$ cat src/rtl/routing_computation_adaptive_if.sv
// Route-computation request/result bundle between header decode and VC allocator.
// master = requester side, slave = route unit.
interface routing_computation_adaptive_if #(
  parameter int flit_size                    = 1,
  parameter int phit_size                    = 16,
  parameter int addr_length                  = 5,
  parameter int no_outport                   = 7,
  parameter int floorplusone_log2_no_outport = 3,
  parameter int no_vc                        = 4,
  parameter int floorplusone_log2_no_vc      = 3
);
  logic [flit_size*phit_size-1:0]                  header;
  logic                                            rc_req;
  logic                                            rc_ack;
  logic [no_outport*floorplusone_log2_no_vc-1:0]   busies;
  logic [addr_length-1:0]                          my_addr;
  logic [31:0]                                     node_links_directions;
  logic [floorplusone_log2_no_outport-1:0]         outport;
  logic [no_outport-1:0]                           outport_vec;
  logic [no_vc-1:0]                                allow_vcs;
  logic                                            rc_valid;
  logic                                            rc_busy;

  modport master (
    output header, rc_req, rc_ack, busies, my_addr,
    output node_links_directions,
    input  outport, outport_vec, allow_vcs, rc_valid, rc_busy
  );

  modport slave (
    input  header, rc_req, rc_ack, busies, my_addr,
    input  node_links_directions,
    output outport, outport_vec, allow_vcs, rc_valid, rc_busy
  );
endinterface

$ cat src/rtl/routing_computation_adaptive.sv
// Registered 3-D mesh/torus route unit: XYZ, ZYX or minimal-adaptive, dateline VCs.
// Optional RC_ADAPT_STATS_EN adds adapt_count (adaptive picks differing from XYZ).
module routing_computation_adaptive #(
  parameter int cluster_topology                      = 0,
  parameter int cluster_first_dimension_up_bound      = 3,
  parameter int cluster_second_dimension_up_bound     = 3,
  parameter int cluster_third_dimension_up_bound      = 0,
  parameter int cluster_first_dimension_no_addr_bits  = 2,
  parameter int cluster_second_dimension_no_addr_bits = 2,
  parameter int cluster_third_dimension_no_addr_bits  = 1,
  parameter int addr_length                           = 5,
  parameter int addr_place_in_header                  = 0,
  parameter int flit_size                             = 1,
  parameter int phit_size                             = 16,
  parameter int no_outport                            = 7,
  parameter int floorplusone_log2_no_outport          = 3,
  parameter int no_vc                                 = 4,
  parameter int floorplusone_log2_no_vc               = 3,
  parameter int routing_mode                          = 0
) (
  input logic clk,
  input logic reset,
  routing_computation_adaptive_if.slave bus
`ifdef RC_ADAPT_STATS_EN
  ,
  output logic [15:0] adapt_count
`endif
);
  localparam int XB = cluster_first_dimension_no_addr_bits;
  localparam int YB = cluster_second_dimension_no_addr_bits;
  localparam int ZB = cluster_third_dimension_no_addr_bits;
  localparam int OW = floorplusone_log2_no_outport;
  localparam int BW = floorplusone_log2_no_vc;
  localparam int NO = no_outport;
  localparam int NV = no_vc;
  localparam int FW = flit_size * phit_size;
  localparam int UB [3] = '{cluster_first_dimension_up_bound,
                            cluster_second_dimension_up_bound,
                            cluster_third_dimension_up_bound};

  typedef enum logic [1:0] {IDLE, CALC, HOLD} state_t;

  state_t                 r_state;
  state_t                 w_next;
  logic [addr_length-1:0] r_dst;
  logic [addr_length-1:0] r_cur;
  logic [NO*BW-1:0]       r_busies;
  logic [OW-1:0]          r_outport;
  logic [NO-1:0]          r_vec;
  logic [NV-1:0]          r_vcs;
  logic                   r_valid;
  logic                   r_busy;

  logic [FW-1:0]          w_hdr;
  int                     w_c [3];
  int                     w_d [3];
  logic [1:0]             w_code [3];
  logic [OW-1:0]          w_kport [3];
  logic [BW-1:0]          w_kbusy [3];
  logic [BW-1:0]          w_best;
  logic [1:0]             w_sel_xyz;
  logic [1:0]             w_sel_zyx;
  logic [1:0]             w_sel_ad;
  logic [1:0]             w_sel;
  logic                   w_local;
  logic                   w_wrap;
  logic [OW-1:0]          w_port;
  logic [NO-1:0]          w_vec;
  logic [NV-1:0]          w_vcs;
  logic                   w_unused;

  // {move, plus} for one dimension; torus takes the shorter way, tie goes +
  function automatic logic [1:0] f_dim(input int cur, input int dst, input int ring);
    int diff;
    int fwd;
    f_dim = 2'b00;
    diff  = dst - cur;
    if (cluster_topology == 0) begin
      if (diff > 0)      f_dim = 2'b11;
      else if (diff < 0) f_dim = 2'b10;
    end else begin
      fwd = (diff < 0) ? diff + ring : diff;
      if (fwd != 0) f_dim = (fwd <= ring - fwd) ? 2'b11 : 2'b10;
    end
  endfunction

  assign w_hdr    = bus.header;
  assign w_unused = ^{w_hdr, bus.node_links_directions};

  // State register
  always_ff @(posedge clk) begin
    if (reset) r_state <= IDLE;
    else       r_state <= w_next;
  end

  // Next-state: accept in IDLE, compute once, hold until acked
  always_comb begin
    w_next = r_state;
    unique case (r_state)
      IDLE:    if (bus.rc_req) w_next = CALC;
      CALC:    w_next = HOLD;
      HOLD:    if (bus.rc_ack) w_next = IDLE;
      default: w_next = IDLE;
    endcase
  end

  // Route decision from latched coordinates and busy counts
  always_comb begin
    w_c[0] = int'(r_cur[0 +: XB]);
    w_c[1] = int'(r_cur[XB +: YB]);
    w_c[2] = int'(r_cur[XB+YB +: ZB]);
    w_d[0] = int'(r_dst[0 +: XB]);
    w_d[1] = int'(r_dst[XB +: YB]);
    w_d[2] = int'(r_dst[XB+YB +: ZB]);
    for (int i = 0; i < 3; i++) begin
      w_code[i]  = f_dim(w_c[i], w_d[i], UB[i] + 1);
      w_kport[i] = OW'(bus.node_links_directions[8*i + (w_code[i][0] ? 0 : 4) +: 4]);
      w_kbusy[i] = (int'(w_kport[i]) < NO) ?
                   r_busies[int'(w_kport[i])*BW +: BW] : '1;
    end
    w_sel_xyz = 2'd3;
    for (int i = 2; i >= 0; i--) if (w_code[i][1]) w_sel_xyz = 2'(i);
    w_sel_zyx = 2'd3;
    for (int i = 0; i < 3; i++) if (w_code[i][1]) w_sel_zyx = 2'(i);
    w_sel_ad = 2'd3;
    w_best   = '1;
    for (int i = 0; i < 3; i++) begin
      if (w_code[i][1] && (w_sel_ad == 2'd3 || w_kbusy[i] < w_best)) begin
        w_sel_ad = 2'(i);
        w_best   = w_kbusy[i];
      end
    end
    if (routing_mode == 2)      w_sel = w_sel_ad;
    else if (routing_mode == 1) w_sel = w_sel_zyx;
    else                        w_sel = w_sel_xyz;
    w_local = (w_sel == 2'd3);
    w_port  = '0;
    w_wrap  = 1'b0;
    for (int i = 0; i < 3; i++) begin
      if (w_sel == 2'(i)) begin
        w_port = w_kport[i];
        w_wrap = (cluster_topology == 1) &&
                 (w_code[i][0] ? (w_c[i] == UB[i]) : (w_c[i] == 0));
      end
    end
    for (int v = 0; v < NV; v++) begin
      if (w_local || cluster_topology == 0) w_vcs[v] = 1'b1;
      else if (w_wrap)                      w_vcs[v] = (v >= NV / 2);
      else                                  w_vcs[v] = (v < NV / 2);
    end
    for (int p = 0; p < NO; p++) w_vec[p] = (int'(w_port) == p);
  end

  // Latch request, register the result, clear on ack
  always_ff @(posedge clk) begin
    if (reset) begin
      r_dst     <= '0;
      r_cur     <= '0;
      r_busies  <= '0;
      r_outport <= '0;
      r_vec     <= '0;
      r_vcs     <= '0;
      r_valid   <= 1'b0;
      r_busy    <= 1'b0;
    end else begin
      unique case (r_state)
        IDLE: if (bus.rc_req) begin
          r_dst    <= w_hdr[addr_place_in_header +: addr_length];
          r_cur    <= bus.my_addr;
          r_busies <= bus.busies;
          r_busy   <= 1'b1;
        end
        CALC: begin
          r_outport <= w_port;
          r_vec     <= w_vec;
          r_vcs     <= w_vcs;
          r_valid   <= 1'b1;
        end
        HOLD: if (bus.rc_ack) begin
          r_valid <= 1'b0;
          r_busy  <= 1'b0;
        end
        default: ;
      endcase
    end
  end

  assign bus.outport     = r_outport;
  assign bus.outport_vec = r_vec;
  assign bus.allow_vcs   = r_vcs;
  assign bus.rc_valid    = r_valid;
  assign bus.rc_busy     = r_busy;

`ifdef RC_ADAPT_STATS_EN
  logic [15:0] r_adapt;

  // Saturating count of adaptive picks that leave XYZ order
  always_ff @(posedge clk) begin
    if (reset) r_adapt <= '0;
    else if (r_state == CALC && routing_mode == 2 &&
             w_sel != w_sel_xyz && r_adapt != 16'hFFFF)
      r_adapt <= r_adapt + 16'd1;
  end

  assign adapt_count = r_adapt;
`endif
endmodule

$ cat src/flat_wrapper.sv
// flat-port wrapper written by rule: the top's interface ports become plain ports
module routing_computation_adaptive_flat 
#(
  parameter int cluster_topology                      = 0,
  parameter int cluster_first_dimension_up_bound      = 3,
  parameter int cluster_second_dimension_up_bound     = 3,
  parameter int cluster_third_dimension_up_bound      = 0,
  parameter int cluster_first_dimension_no_addr_bits  = 2,
  parameter int cluster_second_dimension_no_addr_bits = 2,
  parameter int cluster_third_dimension_no_addr_bits  = 1,
  parameter int addr_length                           = 5,
  parameter int addr_place_in_header                  = 0,
  parameter int flit_size                             = 1,
  parameter int phit_size                             = 16,
  parameter int no_outport                            = 7,
  parameter int floorplusone_log2_no_outport          = 3,
  parameter int no_vc                                 = 4,
  parameter int floorplusone_log2_no_vc               = 3,
  parameter int routing_mode                          = 0
)
  (clk, reset, bus_header, bus_rc_req, bus_rc_ack, bus_busies, bus_my_addr, bus_node_links_directions, bus_outport, bus_outport_vec, bus_allow_vcs, bus_rc_valid, bus_rc_busy);
  routing_computation_adaptive_if #(.flit_size(flit_size), .phit_size(phit_size), .addr_length(addr_length), .no_outport(no_outport), .floorplusone_log2_no_outport(floorplusone_log2_no_outport), .no_vc(no_vc), .floorplusone_log2_no_vc(floorplusone_log2_no_vc)) bus_i ();
  input logic clk;
  input logic reset;
  input wire logic [$bits(bus_i.header)-1:0] bus_header;
  input wire logic [$bits(bus_i.rc_req)-1:0] bus_rc_req;
  input wire logic [$bits(bus_i.rc_ack)-1:0] bus_rc_ack;
  input wire logic [$bits(bus_i.busies)-1:0] bus_busies;
  input wire logic [$bits(bus_i.my_addr)-1:0] bus_my_addr;
  input wire logic [$bits(bus_i.node_links_directions)-1:0] bus_node_links_directions;
  output wire logic [$bits(bus_i.outport)-1:0] bus_outport;
  output wire logic [$bits(bus_i.outport_vec)-1:0] bus_outport_vec;
  output wire logic [$bits(bus_i.allow_vcs)-1:0] bus_allow_vcs;
  output wire logic [$bits(bus_i.rc_valid)-1:0] bus_rc_valid;
  output wire logic [$bits(bus_i.rc_busy)-1:0] bus_rc_busy;
  assign bus_i.header = bus_header;
  assign bus_i.rc_req = bus_rc_req;
  assign bus_i.rc_ack = bus_rc_ack;
  assign bus_i.busies = bus_busies;
  assign bus_i.my_addr = bus_my_addr;
  assign bus_i.node_links_directions = bus_node_links_directions;
  assign bus_outport = bus_i.outport;
  assign bus_outport_vec = bus_i.outport_vec;
  assign bus_allow_vcs = bus_i.allow_vcs;
  assign bus_rc_valid = bus_i.rc_valid;
  assign bus_rc_busy = bus_i.rc_busy;
  routing_computation_adaptive #(.cluster_topology(cluster_topology), .cluster_first_dimension_up_bound(cluster_first_dimension_up_bound), .cluster_second_dimension_up_bound(cluster_second_dimension_up_bound), .cluster_third_dimension_up_bound(cluster_third_dimension_up_bound), .cluster_first_dimension_no_addr_bits(cluster_first_dimension_no_addr_bits), .cluster_second_dimension_no_addr_bits(cluster_second_dimension_no_addr_bits), .cluster_third_dimension_no_addr_bits(cluster_third_dimension_no_addr_bits), .addr_length(addr_length), .addr_place_in_header(addr_place_in_header), .flit_size(flit_size), .phit_size(phit_size), .no_outport(no_outport), .floorplusone_log2_no_outport(floorplusone_log2_no_outport), .no_vc(no_vc), .floorplusone_log2_no_vc(floorplusone_log2_no_vc), .routing_mode(routing_mode)) u_core (.clk(clk), .reset(reset), .bus(bus_i));
endmodule
$ cat config.mk
export PLATFORM = asap7
export DESIGN_NAME = routing_computation_adaptive_flat
export DESIGN_NICKNAME = d
export VERILOG_FILES = /design/src/rtl/routing_computation_adaptive_if.sv /design/src/rtl/routing_computation_adaptive.sv /design/src/flat_wrapper.sv
export SDC_FILE = /design/constraint.sdc
export NUM_CORES = 1
export LEC_CHECK = 0
export BUFFER_PORTS_ARGS = -buffer_cell BUFx4_ASAP7_75t_R
export CAP_MARGIN = 30
export CORE_AREA = 1 1 6.6 9.5
export CORNER = BC
export DETAILED_ROUTE_END_ITERATION = 7
export DIE_AREA = 0 0 7.6 10.5
export GPL_TIMING_DRIVEN = 0
export MAX_ROUTING_LAYER = M5
export PLACE_DENSITY = 0.79
export SYNTH_ARGS = -nofsm -noshare
export SYNTH_HDL_FRONTEND = slang
export SYNTH_SLANG_ARGS = --single-unit
$ cat constraint.sdc
# times in ps, capacitances in fF
create_clock -name clk -period 285 [get_ports clk]
set_clock_uncertainty 15 [all_clocks]
set_input_delay 14.25 -clock clk [delete_from_list [all_inputs] [get_ports clk]]
set_output_delay 14.25 -clock clk [all_outputs]
set_load 1 [all_outputs]
# Word-level counts from Yosys, hierarchy flattened
# Cells that the tools add are included.
[totals]
regBits = 25
output_inout_bits = 16
word_cells = 65
[classes]
n_addsub = 5
n_lt_le_gt_ge = 6
n_eq_ne = 12
shift = 3
n_mux = 22
reduce_logical = 9
[op_table]
columns = ["operator", "count"]
rows = [
  ["$gt 32x1->1 const B", 3],
  ["$lt 32x1->1 const B", 3],
  ["$shiftx 32x32->3", 3],
  ["$add 5x32->32 const A", 1],
  ["$add 6x32->32 const A", 1],
  ["$mux 2", 10],
  ["$mux 3", 6],
  ["$eq 3x3->1 const B", 4],
  ["$eq 3x2->1 const B", 2],
  ["$pmux 2 s3", 1],
  ["$reduce_and 2->1", 3],
  ["$sub 2x2->3", 2],
  ["$eq 2x1->1 const B", 2],
  ["$eq 2x2->1 const B", 2],
  ["$logic_not 2->1", 2],
  ["$ne 2x2->1 const B", 2],
  ["$pmux 1 s2", 2],
  ["$reduce_bool 2->1", 2],
  ["$logic_not 3->1", 1],
  ["$mux 1", 3],
  ["$reduce_and 3->1", 1],
  ["$sub 1x1->2", 1],
]

# Depth between registers and ports, before layout
[depth]
ltp_word = 12
mapped_depth = 6
ltp_nobuf = 6

# Least setup slack after synthesis
# Ideal clock, no wire load.
[synth_timing]
path_kind = "register -> register"
start = "register u_core.r_dst[4]"
end = "register u_core.r_vec[4] (netlist: u_core.bus.outport_vec[4])"
arrival_ps = 191.2
slack_ps = 69.6
path_stages_with_launch = 7
synth_period_minus_slack_ps = 215.4
path_cell_list = "DFFHQNx1 > XOR2x1 > NAND3x1 > OR4x1 > OA211x2 > OA211x2 > AO32x1"
[synth_between]
elab_chain_len = 12
[synth_lines]
columns = ["element", "line", "text"]
rows = [
  ["from (decl)", "routing_computation_adaptive.sv:45", "logic [addr_length-1:0] r_dst;"],
  ["from (signal assigned)", "routing_computation_adaptive.sv:168", "r_dst <= w_hdr[addr_place_in_header +: addr_length];"],
  ["$sub 1x1->2 *", "routing_computation_adaptive.sv:77", "diff = dst - cur;"],
  ["$lt 32x1->1", "routing_computation_adaptive.sv:80", "else if (diff < 0) f_dim = 2'b10;"],
  ["$mux 2", "routing_computation_adaptive.sv:80", ""],
  ["$mux 2 *", "routing_computation_adaptive.sv:79", "if (diff > 0) f_dim = 2'b11;"],
  ["parallel branches: the longest is 6 deep, another holds $add 6x32->32", "n/a", ""],
  ["$mux 3 *", "routing_computation_adaptive.sv:140", "if (w_sel == 2'(i)) begin"],
  ["$eq 3x3->1 *", "routing_computation_adaptive.sv:151", "for (int p = 0; p < NO; p++) w_vec[p] = (int'(w_port) == p);"],
  ["to (signal assigned)", "routing_computation_adaptive.sv:175", "r_vec <= w_vec;"],
  ["to (decl)", "routing_computation_adaptive.sv:49", "logic [NO-1:0] r_vec;"],
]
# Mark *: on every way between the ends.
# A chain may end at the register's enable or synchronous reset.

# Worst setup path after layout
[layout_timing]
start = "register u_core.r_dst[4]"
end = "register u_core.r_vec[5] (netlist: u_core.bus.outport_vec[5])"
# Same word-level chain as after synthesis.

==> results.md <==
- Status: completed
- Core region area: roughly 47 sq um
- Layout Utilization: a little over 60%
- Filler instances: 272
- Minimum clock period after layout: roughly 220 ps
- H-Tree Level Count: 1
- Vias per cell: 5.56
- Fin Setup TNS: 0 ps
- Largest net degree at the start of global routing: 15
- Postcts setup bufs: 0
- Ant diodes: 0
- ANT nets after route: 0
- Startpoint class of the critical path: register
- Synth area leader: DFFHQNx1
- Drt pass-1 iters: 3
- Worst slew pin tran: roughly 46 ps
- Reg clk slew, reported paths: between 30 and 40 ps
- Total GRT Usage: under 10%
- Die X-Extent: between 7 and 8 um
- Synth top area cells: DFFHQNx1 (37%), OA211x2 (12%), INVx1 (6.1%), NAND2x1 (5.7%), AO32x1 (4.7%)
- Fmax: between 4000 and 5000 MHz
- Post-synthesis sequential area ratio: roughly 37%
- Mapped Cells: approximately 160
- Critical path class: reg2reg
- Final setup violating endpoints: 0
- Most used cell, CP: OA211x2
- Clock Latency Late Sink: about 38 ps
- Power Dens Cells: between 10000 and 15000 nW/um^2
- WL/cell: 1.32 um
- #FFs+latches synth: 25
- Maxcap violations: 0
- Slew headroom: about 86%
- Max Slew Vio Count: 0
- Critical path cell sequence: XOR2x1, NAND3x1, OR4x1, OA211x2, OA211x2, AO32x1
- HP Class: in2reg
- Initial Util: 42.8%
- VDD IR max: between 6 and 7 mV
- Clk buf depth: 2
- P&R area growth vs syn: 44.6%
- Number of DRC markers in iteration 0: between 40 and 50
- Mapped Area: roughly 20 sq um
- CP Max Fanout: 6
- Setup WS post-layout: slightly above 60 ps
- Hpwl dp: 326 um
- Final Hold Fails: 0
- Syn avg cell area: between 0.1 and 0.15 sq um
- Total CTS buffers: 3
- Pre-CTS WS: 58.4 ps
- # IOs: between 90 and 100
- Yosys warnings: 1
- Detailed-route DRC error count: 0
- Synth cell types: 29
- Area share of the largest cell type after synthesis: between 30 and 40%
- CP required: between 300 and 400 ps
- CTS tree: done
- Site row count: 31
- Crit share post-route: approximately 79%
- Vias post-DR: 1652
- CTS root buffer: BUFx2
- CP peak stage delay: 58 ps
- Clock sinks: 25
- Vias in the first global route: about 1700
- DIE AREA: between 70 and 80 sq um
- Unrepaired setup endpoints after global routing: no
- Syn Nets: ~240
- Worst EP arrival: between 200 and 250 ps
- Port buffer count: 47
- Grt ovf: 0
- Crit. End Element: register
- Leakage Power: approximately 18 nW
- Net count, final: between 300 and 400
- Routability cong.: between 0.5 and 0.6
- Die height: roughly 11 um
- Share of cells above drive strength 1: ~56%
- Global-route wire length before repair: 666 um
- Final wirelength: 391 um
- Slowest-stage cell, CP: DFFHQNx1
cell usage after synthesis:
library cell / number
AOI21x1: 2
AND3x1: 4
OR2x2: 3
OA31x2: 1
INVx1: 28
BUFx2: 7
AND2x2: 9
OAI21x1: 2
NAND2x2: 1
AND4x1: 1
XOR2x1: 1
OA22x2: 1
AO22x1: 2
OR3x1: 4
NAND2x1: 13
NOR3x1: 1
AO221x1: 1
OA21x2: 9
NAND3x1: 2
DFFHQNx1: 25
OA211x2: 20
OAI22x1: 1
NOR2x1: 2
XNOR2x1: 1
OR4x1: 2
OA33x2: 1
XNOR2x2: 3
AO21x1: 4
AO32x1: 8
metrics by stage:
step           hold slack (ps)  total power [mW]  instances  cell area [sq um]
2_1_floorplan            -6.02             0.255        159               19.9
3_3_place_gp              12.7             0.289        268               26.5
3_5_place_dp              12.6             0.289        268               26.5
4_1_cts                   3.09             0.373        297               28.8
5_1_grt                   3.07             0.383        297               28.8
6_report                  3.60             0.371        297               28.8
state kept, by name, summed over array words and instances, names as in the netlist:
register                cells
u_core.bus.outport_vec      7
u_core.bus.rc_valid         1
u_core.bus.rc_busy          1
u_core.r_dst                5
u_core.bus.outport          3
u_core.bus.allow_vcs        1
u_core.r_cur                5
u_core.r_state              2
placed cells by master (no fill, tap or decap), types with 2 or more instances in the layout:
cell      synthesis  final
AND2x2            9      9
NAND2x1          13     13
OR4x1             2      2
OR2x2             3      3
OA211x2          20     20
OR3x1             4      4
BUFx2             7     35
INVx1            28     28
DFFHQNx1         25     25
AOI21x1           2      2
OA21x2            9      9
OAI21x1           2      2
AND3x1            4      4
AO32x1            8      8
AO22x1            2      2
XNOR2x2           3      3
BUFx4             0     47
NOR2x1            2      2
AO21x1            4      4
NAND3x1           2      2
critical path, delay by kind of cell, from the launching register on:
| family | cells | cell delay, ps |
|---|---|---|
| compound gates | 3 | 80 |
| flops | 1 | 58 |
| simple gates | 2 | 43 |
| xor+xnor | 1 | 26 |
logic make-up after synthesis:
| kind of cell | Yosys count | share of synthesized area, % |
|---|---|---|
| buf+inv | 35 | 8.71 |
| compound gates | 52 | 30.5 |
| flops | 25 | 36.6 |
| xor+xnor | 5 | 4.17 |
| simple gates | 42 | 20.1 |
routing by layer:
layer  up-vias  track usage (%)  share of wire [%]  wire length [um]
M7           -                -                  0                 0
M6           0                -                  0                 0
M5           0             3.96                9.5                37
M4          32             1.39                4.3                17
M3          65             14.4                 54               210
M2         850             10.5                 32               126
M1         705                -                  -                 -
path summary, 6_finish.rpt:
kind,startpoint,end,slack [ps],depth (start not counted)
worst max register to register,u_core.r_dst[4],u_core.bus.outport_vec[5],61,6
worst min register to register,u_core.bus.outport_vec[5],u_core.bus.outport_vec[5],30,2
worst min-delay path,bus_rc_req,u_core.bus.rc_busy,4,4
worst max-delay path,u_core.r_dst[4],u_core.bus.outport_vec[5],61,6
layout make-up:
class                   count  area [sq um]  area share (%)
clock buffers               4         0.452            1.57
inverters                  28          1.22            4.25
repair buffers             72          6.62            23.0
multi-input cells          99          10.9            37.8
plain buffers               7         0.510            1.77
well taps                  62          1.81            6.28
flip-flops and latches     25          7.29            25.3
power breakdown:
part	total (mW)	internal (mW)	switching, mW
registers	0.156	0.146	0.0101
clock network	0.0795	0.0384	0.0411
logic	0.136	0.0785	0.0574
total	0.371	0.263	0.109
what timing repair did:
item | CTS | global route
hold buffers | 25 | 0
hold endpoints to repair | 12 | 0
resized for setup | 0 | 0
No activity file was read; power rests on OpenSTA's default activity.
